==> src/rtl/k12a_stack_seq_pkg.sv <==
// -----------------------------------------------------------------------------
// k12a_stack_seq_pkg
// Shared definitions for the K12A stack sequencer:
//   op_kind_e  - stack operation encoding on op_kind (PUSH/POP/CALL/RET)
//   state_e    - sequencer step states
//   FAULT_OVF  - fault vector bit index for stack overflow
//   FAULT_UDF  - fault vector bit index for stack underflow
//   is_push_kind() - true for operations that grow the stack
// -----------------------------------------------------------------------------
package k12a_stack_seq_pkg;

  typedef enum logic [1:0] {
    OP_PUSH = 2'd0,
    OP_POP  = 2'd1,
    OP_CALL = 2'd2,
    OP_RET  = 2'd3
  } op_kind_e;

  typedef enum logic [2:0] {
    ST_IDLE  = 3'd0,
    ST_DEC   = 3'd1,
    ST_WRITE = 3'd2,
    ST_READ  = 3'd3,
    ST_INC   = 3'd4
  } state_e;

  localparam int FAULT_OVF = 0;
  localparam int FAULT_UDF = 1;

  // PUSH and CALL move SP downward; POP and RET move it upward.
  function automatic logic is_push_kind(input op_kind_e kind);
    return (kind == OP_PUSH) || (kind == OP_CALL);
  endfunction

endpackage

==> src/rtl/k12a_stack_seq.sv <==
// -----------------------------------------------------------------------------
// k12a_stack_seq
// Control sequencer for the K12A hardware stack. It steps the SP register,
// the address inc/dec unit and the memory strobes through PUSH/POP (one byte)
// and CALL/RET (two PC bytes). The stack grows downward with pre-decrement.
//
// Ports:
//   cpu_clock     in   sole clock, rising edge
//   reset         in   asynchronous, active-high reset
//   op_valid      in   stack operation request
//   op_kind[1:0]  in   PUSH=0, POP=1, CALL=2, RET=3
//   op_ready      out  request can be accepted (IDLE only)
//   sp[15:0]      in   current stack pointer register value
//   sp_load       out  SP drives addr_bus
//   sp_store      out  SP latches addr_bus on the next edge
//   incdec_drive  out  inc/dec unit drives addr_bus with sp+1 / sp-1
//   incdec_dir    out  0 = sp-1, 1 = sp+1
//   mem_read      out  memory read at addr_bus
//   mem_write     out  memory write at addr_bus
//   byte_sel      out  0 = low/single byte, 1 = PC high byte
//   op_done       out  pulse on the last step of an operation
//   fault[1:0]    out  sticky flags: bit0 overflow, bit1 underflow
//   fault_clr     in   clears both fault bits (a simultaneous new fault wins)
// -----------------------------------------------------------------------------
module k12a_stack_seq
  import k12a_stack_seq_pkg::*;
#(
  parameter logic [15:0] STACK_EMPTY = 16'h0000,
  parameter logic [15:0] STACK_LIMIT = 16'hFF00
) (
  input  logic        cpu_clock,
  input  logic        reset,
  input  logic        op_valid,
  input  logic [1:0]  op_kind,
  output logic        op_ready,
  input  logic [15:0] sp,
  output logic        sp_load,
  output logic        sp_store,
  output logic        incdec_drive,
  output logic        incdec_dir,
  output logic        mem_read,
  output logic        mem_write,
  output logic        byte_sel,
  output logic        op_done,
  output logic [1:0]  fault,
  input  logic        fault_clr
);

  // Popping the first RET byte at this SP leaves SP at STACK_EMPTY, so the
  // second byte would underflow.
  localparam logic [15:0] RET_LAST_SP = STACK_EMPTY - 16'h0001;

  state_e     state_r;
  state_e     state_nxt_s;
  op_kind_e   kind_r;
  op_kind_e   kind_nxt_s;
  op_kind_e   req_kind_s;
  logic       byte_cnt_r;
  logic       byte_cnt_nxt_s;
  logic [1:0] fault_r;
  logic [1:0] fault_set_s;
  logic       fault_done_r;
  logic       fault_done_nxt_s;
  logic       first_of_pair_s;
  logic       ovf_next_s;
  logic       udf_next_s;

  assign req_kind_s = op_kind_e'(op_kind);
  assign fault      = fault_r;

  // First byte of a two-byte CALL/RET; the per-byte limit check applies here.
  assign first_of_pair_s = ((kind_r == OP_CALL) || (kind_r == OP_RET)) && !byte_cnt_r;
  // In WRITE the SP already holds the decremented address of the first byte.
  assign ovf_next_s      = (sp == STACK_LIMIT);
  // In INC the SP still holds the address of the byte just read.
  assign udf_next_s      = (sp == RET_LAST_SP);

  // State register, latched operation, byte counter and sticky fault flags.
  always_ff @(posedge cpu_clock or posedge reset) begin
    if (reset) begin
      state_r      <= ST_IDLE;
      kind_r       <= OP_PUSH;
      byte_cnt_r   <= 1'b0;
      fault_r      <= 2'b00;
      fault_done_r <= 1'b0;
    end else begin
      state_r      <= state_nxt_s;
      kind_r       <= kind_nxt_s;
      byte_cnt_r   <= byte_cnt_nxt_s;
      fault_done_r <= fault_done_nxt_s;
      // Clear first, then OR in new faults so a simultaneous fault survives.
      fault_r      <= (fault_clr ? 2'b00 : fault_r) | fault_set_s;
    end
  end

  // Next-state logic, acceptance-time fault checks and per-byte checks.
  always_comb begin
    state_nxt_s      = state_r;
    kind_nxt_s       = kind_r;
    byte_cnt_nxt_s   = byte_cnt_r;
    fault_set_s      = 2'b00;
    fault_done_nxt_s = 1'b0;
    case (state_r)
      ST_IDLE: begin
        if (op_valid) begin
          kind_nxt_s     = req_kind_s;
          byte_cnt_nxt_s = 1'b0;
          if (is_push_kind(req_kind_s)) begin
            if (sp == STACK_LIMIT) begin
              fault_set_s[FAULT_OVF] = 1'b1;
              fault_done_nxt_s       = 1'b1;
              state_nxt_s            = ST_IDLE;
            end else begin
              state_nxt_s = ST_DEC;
            end
          end else begin
            if (sp == STACK_EMPTY) begin
              fault_set_s[FAULT_UDF] = 1'b1;
              fault_done_nxt_s       = 1'b1;
              state_nxt_s            = ST_IDLE;
            end else begin
              state_nxt_s = ST_READ;
            end
          end
        end else begin
          state_nxt_s = ST_IDLE;
        end
      end
      ST_DEC: begin
        state_nxt_s = ST_WRITE;
      end
      ST_WRITE: begin
        if (first_of_pair_s) begin
          if (ovf_next_s) begin
            // Abort: the high byte already pushed stays on the stack.
            fault_set_s[FAULT_OVF] = 1'b1;
            state_nxt_s            = ST_IDLE;
          end else begin
            byte_cnt_nxt_s = 1'b1;
            state_nxt_s    = ST_DEC;
          end
        end else begin
          state_nxt_s = ST_IDLE;
        end
      end
      ST_READ: begin
        state_nxt_s = ST_INC;
      end
      ST_INC: begin
        if (first_of_pair_s) begin
          if (udf_next_s) begin
            // Abort: the low byte already popped stays consumed.
            fault_set_s[FAULT_UDF] = 1'b1;
            state_nxt_s            = ST_IDLE;
          end else begin
            byte_cnt_nxt_s = 1'b1;
            state_nxt_s    = ST_READ;
          end
        end else begin
          state_nxt_s = ST_IDLE;
        end
      end
      default: begin
        state_nxt_s = ST_IDLE;
      end
    endcase
  end

  // Strobe decode from state, byte counter and latched operation.
  always_comb begin
    op_ready     = 1'b0;
    sp_load      = 1'b0;
    sp_store     = 1'b0;
    incdec_drive = 1'b0;
    incdec_dir   = 1'b0;
    mem_read     = 1'b0;
    mem_write    = 1'b0;
    byte_sel     = 1'b0;
    op_done      = 1'b0;
    case (kind_r)
      OP_CALL: byte_sel = !byte_cnt_r;   // high byte first
      OP_RET:  byte_sel = byte_cnt_r;    // low byte first
      default: byte_sel = 1'b0;
    endcase
    case (state_r)
      ST_IDLE: begin
        op_ready = 1'b1;
        byte_sel = 1'b0;
        op_done  = fault_done_r;         // rejected request completes here
      end
      ST_DEC: begin
        incdec_drive = 1'b1;
        incdec_dir   = 1'b0;
        sp_store     = 1'b1;
      end
      ST_WRITE: begin
        sp_load   = 1'b1;
        mem_write = 1'b1;
        op_done   = !first_of_pair_s || ovf_next_s;
      end
      ST_READ: begin
        sp_load  = 1'b1;
        mem_read = 1'b1;
      end
      ST_INC: begin
        incdec_drive = 1'b1;
        incdec_dir   = 1'b1;
        sp_store     = 1'b1;
        op_done      = !first_of_pair_s || udf_next_s;
      end
      default: begin
        op_ready = 1'b0;
        byte_sel = 1'b0;
      end
    endcase
  end

endmodule

==> config.mk <==
export PLATFORM = ihp-sg13g2
export DESIGN_NAME = k12a_stack_seq
export DESIGN_NICKNAME = d
export VERILOG_FILES = /design/src/rtl/k12a_stack_seq_pkg.sv /design/src/rtl/k12a_stack_seq.sv
export SDC_FILE = /design/constraint.sdc
export NUM_CORES = 1
export LEC_CHECK = 0
export BUFFER_PORTS_ARGS = -buffer_cell sg13g2_buf_2
export CAP_MARGIN = 20
export CORE_AREA = 17 17 80 83
export DETAILED_ROUTE_END_ITERATION = 8
export DIE_AREA = 0 0 97 100
export HOLD_SLACK_MARGIN = 0.05
export PLACE_DENSITY = 0.59
export SYNTH_ARGS = -nofsm -noshare
export SYNTH_HDL_FRONTEND = slang
export SYNTH_SLANG_ARGS = --single-unit
==> constraint.sdc <==
create_clock -name cpu_clock -period 1.1 [get_ports cpu_clock]
set_input_delay 0.22 -clock cpu_clock [delete_from_list [all_inputs] [get_ports cpu_clock]]
set_output_delay 0.22 -clock cpu_clock [all_outputs]
set_load 0.02 [all_outputs]
# After elaboration in Yosys (flattened, before gate mapping)
# Cells that the tools add are included.
[word_totals] mem_count=0 latchBits=0 inputBits=22 output_inout_bits=11 wordCells=73 romBits=0 reg_bits=9 mem_bits_rw=0
[classes] multipliers=0 order_cmp=0 n_eq_ne=14 n_div=0 reduce_logical=16 shift=0 add_sub_neg=0 bitwise=1 muxes=37
[op_table] op="equality test 16 bit, second input constant" count=2
[op_table] op="2-to-1 mux 1 bit" count=24
[op_table] op="zero test 16 bit" count=1
[op_table] op="one-hot mux 3 bit (5 select lines)" count=1
[op_table] op="2-to-1 mux 2 bit" count=5
[op_table] op="!= test 2 bit, second input constant" count=5
[op_table] op="equality test 2 bit, second input constant" count=3
[op_table] op="equality test 3 x 2 -> 1 bit, second input constant" count=2
[op_table] op="2-to-1 mux 3 bit" count=2
[op_table] op="one-hot mux 1 bit (2 select lines)" count=3
[op_table] op="one-hot mux 1 bit (3 select lines)" count=2
[op_table] op="AND reduction 6 bit" count=1
[op_table] op="logical OR 1 bit" count=4
[op_table] op="OR reduction 2 bit" count=2
[op_table] op="OR reduction 4 bit" count=1
[op_table] op="equality test 3 x 1 -> 1 bit, second input constant" count=1
[op_table] op="equality test 3 bit, second input constant" count=1
[op_table] op="zero test 3 bit" count=1
[op_table] op="nonzero test 3 bit" count=1
[op_table] op="zero test 1 bit" count=2
[op_table] op="zero test 2 bit" count=1
[op_table] op="bitwise OR 2 bit" count=1
[op_table] op="AND reduction 2 bit" count=1
[op_table] op="logical AND 1 bit" count=1

# Depth between registers and ports, before layout
# Gate-level depths: netlist of the first run.
[logic_depth] word_depth=6 depth_mapped=5 depth_no_buf=4

# Least setup slack after synthesis of the first run
# OpenSTA, ideal clock, no wires.
[synth_path] path_type="input-to-output" startpoint="input port sp[13]" endpoint="output port op_done" path_stages=4 arrival_time_ns=0.947 path_slack_ns=-0.067 required_time_ns=0.880 n_path_buf=0 cell_sequence="nand4_1 or4_1 a221oi_1 a21o_1"
[synth_between] elab_chain_cells=3 word_cells_on_any_way=5 classes_between="2 x eq/ne; 1 x mux; 2 x reduce/logical"
[synth_rtl] item="start: declaration" line_no="k12a_stack_seq.sv:36" rtl="input logic [15:0] sp,"
[synth_rtl] item="equality test 16 bit, on equally long branches" line_no="k12a_stack_seq.sv:76, k12a_stack_seq.sv:74"
[synth_rtl] item="logical OR 1 bit, on equally long branches" line_no="k12a_stack_seq.sv:209, k12a_stack_seq.sv:199"
[synth_rtl] item="one-hot mux 1 bit (3 select lines) (*)" line_no="k12a_stack_seq.sv:185" rtl="case (state_r)"
[synth_rtl] item="end: declaration" line_no="k12a_stack_seq.sv:44" rtl="output logic op_done,"
# Every way passes the cells marked *; elsewhere a longest branch is shown, timed or not.

# Final worst setup path of the first run
# Same ends and word-level chain as after synthesis.

==> impl_metrics.ini, run 1 <==
[global_routing]
grt_overflow = 0
antenna_found_initial = 0
grt_pass1_vias = 846
grt_max_degree = 9
grt_usage = 0.0478
grt_pass1_wl_mm = 5.08
use_metal3 = 0.0744
use_metal4 = 0
grt_use_metal2 = 0.124
grt-busiest-layer = Metal2

[sta]
worst_pin_slew_ns = 0.234
drv_fanout = 0
fin_crit_ns = 1.35
finalClockSkew_ns = 0.00484
relSlewSlack = 0.907
setup_viol = 1
rsz0062_at_grt = true
period_share = 1.23
hold_viol_final = 0
fmax_mhz = 738
fin_ws_ns = -0.255
finalMaxSlewViolations = 0

[cts]
clk_pin_slew_ns = 0.06
numClockSinks = 9
clockBufferDepth = 2
cts_root_buf = buf_2
cts_hold_buf = 0
insertion_delay_ns = 0.16
h-tree-depth = 1
cts_buffers = 3
cts_tree = done

[layout]
mostFrequentLayoutCells = buf_2 (36), buf_1 (35), inv_1 (7), dfrbpq_1 (7)
nNetsFinal = 170
n_fill_cell = 255
post-route-util = 0.463
multiInputGateArea_um2 = 668
antenna_cells = 0
area_growth_pct = 49.0
final_common_cell = buf_2
layout-drive-gt1-share = 0.333
register_area_um2 = 445
fin_cells = 147

[yosys]
synth_nets = 99
synth-main-ff-cell = dfrbpq_1
seq_area_frac_synth = 0.376
avgSynthCellArea_um2 = 15.2
syn-cell-area_mm2 = 0.00117
ys_types = 27
ys_ff_latch = 9
yosysWarnings = 1
netlist_instances = 77

[worst_setup_path]
cp.required_ns = 0.88
critPathLaunch = sp[13]
critPathMaxStageDelay_ns = 0.30
rrSetupSlack_ns = 0.15
worstPathArrival_ns = 1.13
critical_path.cell_chain = buf_2 > nand4_1 > or4_2 > a221oi_1 > a21o_1 > buf_2
reg2reg_from = state_r[1]
path_class = primary input to output pin
critPathSlowestCell = or4_2
critPathLaunchType = primary input
worstSetupEndpointType = output pin
cp_max_fo = 4
cpMostUsedCell = buf_2

[status]
violations = negative setup slack
status = complete, but fails checks

[pwr]
power.share.sequential = 0.423
power_uw = 1520
p_int_uw = 978
power_switching_uw = 543
combPwrFrac = 0.494
power_density_mw_per_mm2 = 870
ir_worst_vdd_mv = 1.75
switching_share = 0.357
leakage_uw = 0.132
clock_power_share = 0.083

[floorplanning]
die_width_um = 97
io_pins = 33
die-height_um = 100
coreArea_mm2 = 0.00377
well_tap_count = 0
dieArea_mm2 = 0.00970
initial_utilization = 0.311
rows = 16

[place]
dp.cells = 138
dp_worst_setup_slack_ns = -0.254
port_buffers = 32
place_congestion = 0.577
place_hpwl_mm = 2.63

[worst_hold_path]
hold_path_startpoint = op_kind[1]
holdCritPathClass = primary input to flop

[route]
drt-initial-drc-count = 32
first_pass_iters = 4
routed_wl_mm = 3.08
routed_via_density = 5.34
wl_per_cell_um = 21.0
vias = 785
ant_nets = 0
route.detailed.drc = 0

[run]
maxCapViolations = 0
-- cell families (layout without fill, tap and decap cells) --
family                 after synthesis  count (layout)  share of synthesized area
flip-flops                           9               9                      0.376
AND/OR/NAND/NOR                     40              40                      0.365
XOR/XNOR                             2               2                     0.0247
multiplexers                         2               2                     0.0309
AO/OA/AOI/OAI                       14              14                      0.136
buffers and inverters               10              80                     0.0680
-- area by class of cell --
type | instances | area share
sequential | 9 | 0.254
timing repair buffer | 68 | 0.316
multi-input combinational | 58 | 0.382
clock buffer | 3 | 0.0156
inverter | 8 | 0.0290
clock inverter | 1 | 0.00311
-- worst max-delay path, delay by kind of cell --
family	cells	cell delay, ns
compound gates	2	0.28
buf+inv	2	0.16
simple gates	2	0.49
-- stage by stage --
| stage | setup TNS, ns | hold slack, ns | instance area, µm² |
|---|---|---|---|
| finish | -0.255 | 0.254 | 1750 |
| global route | -0.394 | 0.241 | 1750 |
| CTS | -0.259 | 0.250 | 1710 |
| detailed placement | -0.623 | 0.290 | 1660 |
| global placement | -0.517 | 0.287 | 1660 |
| floorplan | -0.0650 | 0.286 | 1170 |
-- power by group through the flow --
stage,Sequential [µW],Combinational [µW],Clock [µW]
4_1_cts,645,730,132
3_3_place_gp,651,695,0
2_1_floorplan,633,498,0
3_5_place_dp,652,703,0
6_report,644,752,126
5_1_grt,652,823,143
-- path summary, 6_finish.rpt --
path | cells after the start | end
setup / recovery | 6 | op_done
hold / removal | 2 | kind_r[1]
setup reg to reg | 5 | state_r[1]
hold reg to reg | 2 | fault[0]
max in group asynchronous | 3 | kind_r[0]
min in group asynchronous | 2 | fault[1]
-- routing by layer --
metal	wire length, µm	part of all wire
Metal5	0	0
Metal3	1400	0.45
Metal2	1610	0.52
Metal4	76	0.025
-- cell usage after synthesis (2+ instances only) --
| library cell | count | share of area |
|---|---|---|
| nor2_1 | 6 | 0.037 |
| or4_2 | 2 | 0.028 |
| nand3_1 | 2 | 0.015 |
| mux2_1 | 2 | 0.031 |
| nor3_1 | 2 | 0.015 |
| inv_1 | 7 | 0.032 |
| nor2_2 | 2 | 0.019 |
| a221oi_1 | 3 | 0.037 |
| and2_1 | 3 | 0.023 |
| nand2b_2 | 2 | 0.025 |
| nand4_1 | 5 | 0.046 |
| o21ai_1 | 5 | 0.039 |
| or4_1 | 3 | 0.037 |
| a21o_1 | 4 | 0.043 |
| dfrbpq_1 | 9 | 0.38 |
| nor4_1 | 6 | 0.056 |
| nand2b_1 | 3 | 0.023 |
| xnor2_1 | 2 | 0.025 |
-- flip-flops by register name, indices dropped and copies added, names as in the netlist --
signal and count:
state_r 3, kind_r 2, byte_cnt_r 1, fault_done_r 1, fault 2
-- what timing repair did --
action	in CTS	in global routing
endpoints found under the setup margin	2	7
gates resized for setup	3	2
gates cloned	0	0
setup buffers	2	3
pin swaps	0	3
Note: power is estimated with default switching activity, not from simulation.
==> inputs of run 2 (changes only) <==
- CELL_PAD_IN_SITES_DETAIL_PLACEMENT: unset -> 1
- CELL_PAD_IN_SITES_GLOBAL_PLACEMENT: unset -> 1
- PLACE_DENSITY: 0.59 -> 0.74
==> run 2 against run 1 <==
Against the previous run: the flow still finishes with violations (negative setup slack); sequential share of layout area shrank 2.0 points; wire length grew 21%; power grew 8.9%; die area is the same; critical endpoint unchanged; largest power group unchanged; highest routed layer is now Metal5.
==> impl_metrics.ini, run 2 (synthesis gave the netlist of run 1 again) <==
[status]
status = complete, but fails checks
violations = negative setup slack

[sta]
finalClockSkew_ns = 0.00677
hold_viol_final = 0
rsz0062_at_grt = true
setup_viol = 2
worst_pin_slew_ns = 0.245
relSlewSlack = 0.902
drv_fanout = 0
fin_crit_ns = 1.39
fmax_mhz = 717
finalMaxSlewViolations = 0
period_share = 1.27
fin_ws_ns = -0.295

[route]
route.detailed.drc = 0
routed_via_density = 5.49
ant_nets = 0
first_pass_iters = 4
routed_wl_mm = 3.72
vias = 829
wl_per_cell_um = 24.6
drt-initial-drc-count = 69

[worst_setup_path]
worstPathArrival_ns = 1.17
r2r_cells = 5
cp_max_fo = 3
cp.required_ns = 0.88
rrSetupSlack_ns = 0.11
worstSetupEndpointType = output pin
critPathMaxStageDelay_ns = 0.27
path_class = primary input to output pin
worst-path-stages = 6
critPathSlowestCell = or4_2
cpMostUsedCell = or4_2
cp_top_family = simple AND/OR/NAND/NOR gates
crit_buf_inv = 2
critical_path.cell_chain = buf_16 > or4_2 > or4_2 > a221oi_1 > a21o_1 > buf_8
critPathLaunchType = primary input
critPathLaunch = sp[1]
reg2reg_from = state_r[2]
r2r-end = fault[1]
setup.worst_path.end = op_done

[cts]
cts_root_buf = buf_2
clk_pin_slew_ns = 0.05
cts_tree = done
cts_hold_buf = 0
cts_buffers = 3
h-tree-depth = 1
insertion_delay_ns = 0.16
clockBufferDepth = 2
numClockSinks = 9

[floorplanning]
dieArea_mm2 = 0.00970
io_pins = 33
die-height_um = 100
coreArea_mm2 = 0.00377
well_tap_count = 0
rows = 16
die_width_um = 97
initial_utilization = 0.311

[place]
place_hpwl_mm = 2.95
place_congestion = 0.521
dp_worst_setup_slack_ns = -0.273
placed_cell_area_mm2 = 0.00165
port_buffers = 32

[pwr]
clock_power_share = 0.080
power.share.sequential = 0.390
combPwrFrac = 0.530
p_int_uw = 1060
power_uw = 1660
ir_worst_vdd_mv = 5.01
power_density_mw_per_mm2 = 872
leakage_uw = 0.112
power_switching_uw = 592
switching_share = 0.357

[global_routing]
grt_pass1_wl_mm = 5.72
grt_max_degree = 9
grt_usage = 0.0554
antenna_found_initial = 0
grt_overflow = 0
grt_pass1_vias = 892

[run]
maxCapViolations = 0

[layout]
layout-drive-gt1-share = 0.371
mostFrequentLayoutCells = buf_2 (36), buf_1 (34), inv_1 (7), dfrbpq_1 (7)
largest_reg_flops = 3
n_fill_cell = 290
area_growth_pct = 61.8
final_common_cell = buf_2
antenna_cells = 0
fin_area_mm2 = 0.00190
nNetsFinal = 174
regMostFlops = state_r

[worst_hold_path]
holdCritPathClass = primary input to flop
-- run 2: power by group through the flow --
stage	registers, µW	logic, µW	clock network [µW]
6_report	646	878	133
5_1_grt	658	946	149
4_1_cts	652	737	136
3_5_place_dp	653	714	0
3_3_place_gp	649	696	0
2_1_floorplan	633	498	0
-- run 2: area by class of cell --
type	instances	area (µm²)	share of cell area
Clock buffer	3	27.2	0.0143
Clock inverter	1	5.44	0.00287
Inverter	8	50.8	0.0267
Multi-Input combinational cell	58	686	0.361
Sequential cell	9	445	0.234
Timing Repair Buffer	72	686	0.361
-- run 2: layer usage --
layer | track usage | vias up | wire [µm]
Metal1 | - | 440 | -
Metal2 | 0.160 | 372 | 2150
Metal3 | 0.0748 | 15 | 1480
Metal4 | 0 | 2 | 76
Metal5 | 0 | - | 7
-- run 2: worst register-to-register path, stage by stage, from the launching register on --
cell and delay (ns):
dfrbpq_1 0.22, buf_1 0.13, nor2b_1 0.10, nand3_1 0.19, o21ai_1 0.13, a21o_1 0.10
-- run 2: worst min-delay path by stage --
stage | startpoint | to | slack (ns) | cells after the start
finish | fault_clr | fault[0] | 0.25 | 3
global route | op_kind[1] | kind_r[1] | 0.24 | 2
detailed placement | fault[0] | fault[0] | 0.29 | 2
CTS | fault_clr | fault[0] | 0.25 | 3
global placement | fault[0] | fault[0] | 0.29 | 2
floorplan | kind_r[0] | kind_r[0] | 0.29 | 2
-- run 2: through the flow --
step	hold WS (ns)	utilization	cells	TNS [ns]
6_report	0.252	0.503	151	-0.321
3_5_place_dp	0.288	0.438	137	-0.593
5_1_grt	0.244	0.503	151	-0.449
2_1_floorplan	0.286	-	77	-0.0650
3_3_place_gp	0.286	0.438	137	-0.390
4_1_cts	0.252	0.475	153	-0.409
-- run 2: repair_timing --
item / CTS / global route
resized for setup: 5 / 11
pin swaps: 5 / 7
setup buffers: 12 / 4
setup endpoints to repair: 3 / 5
==> inputs of run 3 (changes only) <==
- PLACE_DENSITY: 0.74 -> 0.77
==> run 3 against run 2 <==
Against the previous run: the run still ends with negative setup slack unresolved; die area unchanged; core utilization up 2.6 points; first-iteration DRC count up 13%; critical path depth unchanged; via count up 7.0%; clock skew up 0.00095 ns; power down 1.6%; sequential share of layout area down 1.1 points; sequential power about the same; fmax up 4.3%; setup slack better by 0.057 ns; clock-buffer cell count unchanged; critical endpoint unchanged; highest routed layer is now Metal4.
==> impl_metrics.ini, run 3 (synthesis gave the netlist of run 1 again) <==
[status]
status = complete, but fails checks
violations = negative setup slack

[route]
ant_nets = 0
drt-initial-drc-count = 78
wl_per_cell_um = 24.5
route.detailed.drc = 0
first_pass_iters = 4
vias = 887
routed_wl_mm = 3.87
routed_via_density = 5.61

[place]
port_buffers = 32
place_congestion = 0.529
dp_worst_setup_slack_ns = -0.280
place_hpwl_mm = 3.07
placed_cell_area_mm2 = 0.00165

[global_routing]
grt_pass1_vias = 897
grt_usage = 0.0564
antenna_found_initial = 0
grt_overflow = 0
grt_pass1_wl_mm = 5.77
grt_max_degree = 9

[layout]
largest_reg_flops = 3
layout-drive-gt1-share = 0.342
fin_area_mm2 = 0.00200
post-route-util = 0.529
nNetsFinal = 181
antenna_cells = 0
final_common_cell = buf_1
area_growth_pct = 70.2
mostFrequentLayoutCells = buf_1 (43), buf_2 (32), inv_1 (7), dfrbpq_1 (7)
regMostFlops = state_r

[pwr]
ir_worst_vdd_mv = 2.61
power_density_mw_per_mm2 = 816
clock_power_share = 0.081
power.share.sequential = 0.397
power_uw = 1630
leakage_uw = 0.106
combPwrFrac = 0.522
switching_share = 0.356
power_switching_uw = 581
p_int_uw = 1050

[floorplanning]
dieArea_mm2 = 0.00970
die-height_um = 100
coreArea_mm2 = 0.00377
die_width_um = 97
rows = 16
io_pins = 33
well_tap_count = 0
initial_utilization = 0.311

[worst_setup_path]
cp.required_ns = 0.88
critPathMaxStageDelay_ns = 0.25
worstSetupEndpointType = output pin
worstPathArrival_ns = 1.12
critPathLaunchType = primary input
path_class = primary input to output pin
critPathSlowestCell = or4_2
critical_path.cell_chain = buf_2 > or4_1 > or4_2 > a221oi_1 > a21o_1 > buf_8
r2r_cells = 5
worst-path-stages = 6
cp_top_family = simple AND/OR/NAND/NOR gates
cp_max_fo = 3
crit_buf_inv = 2

[sta]
finalClockSkew_ns = 0.00773
fin_crit_ns = 1.34
setup_viol = 2
hold_viol_final = 0
period_share = 1.22
rsz0062_at_grt = true
fmax_mhz = 748
relSlewSlack = 0.905
finalMaxSlewViolations = 0
worst_pin_slew_ns = 0.237
drv_fanout = 0
fin_ws_ns = -0.237

[cts]
cts_buffers = 3
h-tree-depth = 1
numClockSinks = 9
clk_pin_slew_ns = 0.05
cts_tree = done
cts_root_buf = buf_2
cts_hold_buf = 0
clockBufferDepth = 2
insertion_delay_ns = 0.16

[run]
maxCapViolations = 0

[worst_hold_path]
holdPathStages = 3
holdCritPathClass = primary input to flop
run 3: what timing repair did:
item,in CTS,in global routing
pin swaps,6,6
gates resized for setup,5,14
setup buffers,13,4
gates cloned,0,0
setup endpoints to repair,3,8
run 3: metrics by stage:
step	hold WS (ns)	instances	TNS, ns
after floorplan	0.286	77	-0.0650
after global placement	0.287	137	-0.370
after detailed placement	0.288	137	-0.576
after CTS	0.253	154	-0.405
after global routing	0.255	158	-0.628
final	0.260	158	-0.393
run 3: area by class of cell:
| type | instances | area, µm² |
|---|---|---|
| timing repair buffer | 79 | 784 |
| sequential | 9 | 445 |
| fill | 286 | 1780 |
| multi-input combinational | 58 | 686 |
| clock inverter | 1 | 5.44 |
| clock buffer | 3 | 27.2 |
| inverter | 8 | 50.8 |
run 3: per-layer routing:
layer,GRT usage,share of wire,routed length [µm],up-vias
Metal1,-,-,-,461
Metal2,0.165,0.54,2110,385
Metal3,0.0733,0.39,1500,41
Metal4,0.00160,0.067,259,0
Metal5,0,0,0,-
run 3: power by group through the flow:
stage / clock (µW) / combinational [µW] / sequential, µW
after global routing: 146 / 937 / 658
after floorplan: 0 / 498 / 633
after global placement: 0 / 696 / 648
final: 132 / 851 / 648
after CTS: 136 / 765 / 650
after detailed placement: 0 / 723 / 656
run 3: path summary, 6_finish.rpt:
| kind | startpoint | endpoint | slack, ns |
|---|---|---|---|
| min in group asynchronous | reset | fault[1] | 0.27 |
| worst min-delay path | fault_clr | fault[0] | 0.26 |
| max in group asynchronous | reset | kind_r[0] | 0.54 |
| worst min register to register | fault[0] | fault[0] | 0.30 |
| worst max register to register | state_r[2] | fault[1] | 0.13 |
| worst max-delay path | sp[7] | op_done | -0.24 |
run 3: worst reg2reg max path, stage by stage (launching register included):
cell and delay, ns:
dfrbpq_1 0.22, buf_2 0.11, nor2b_1 0.09, nand3_1 0.19, o21ai_1 0.14, a21o_1 0.10
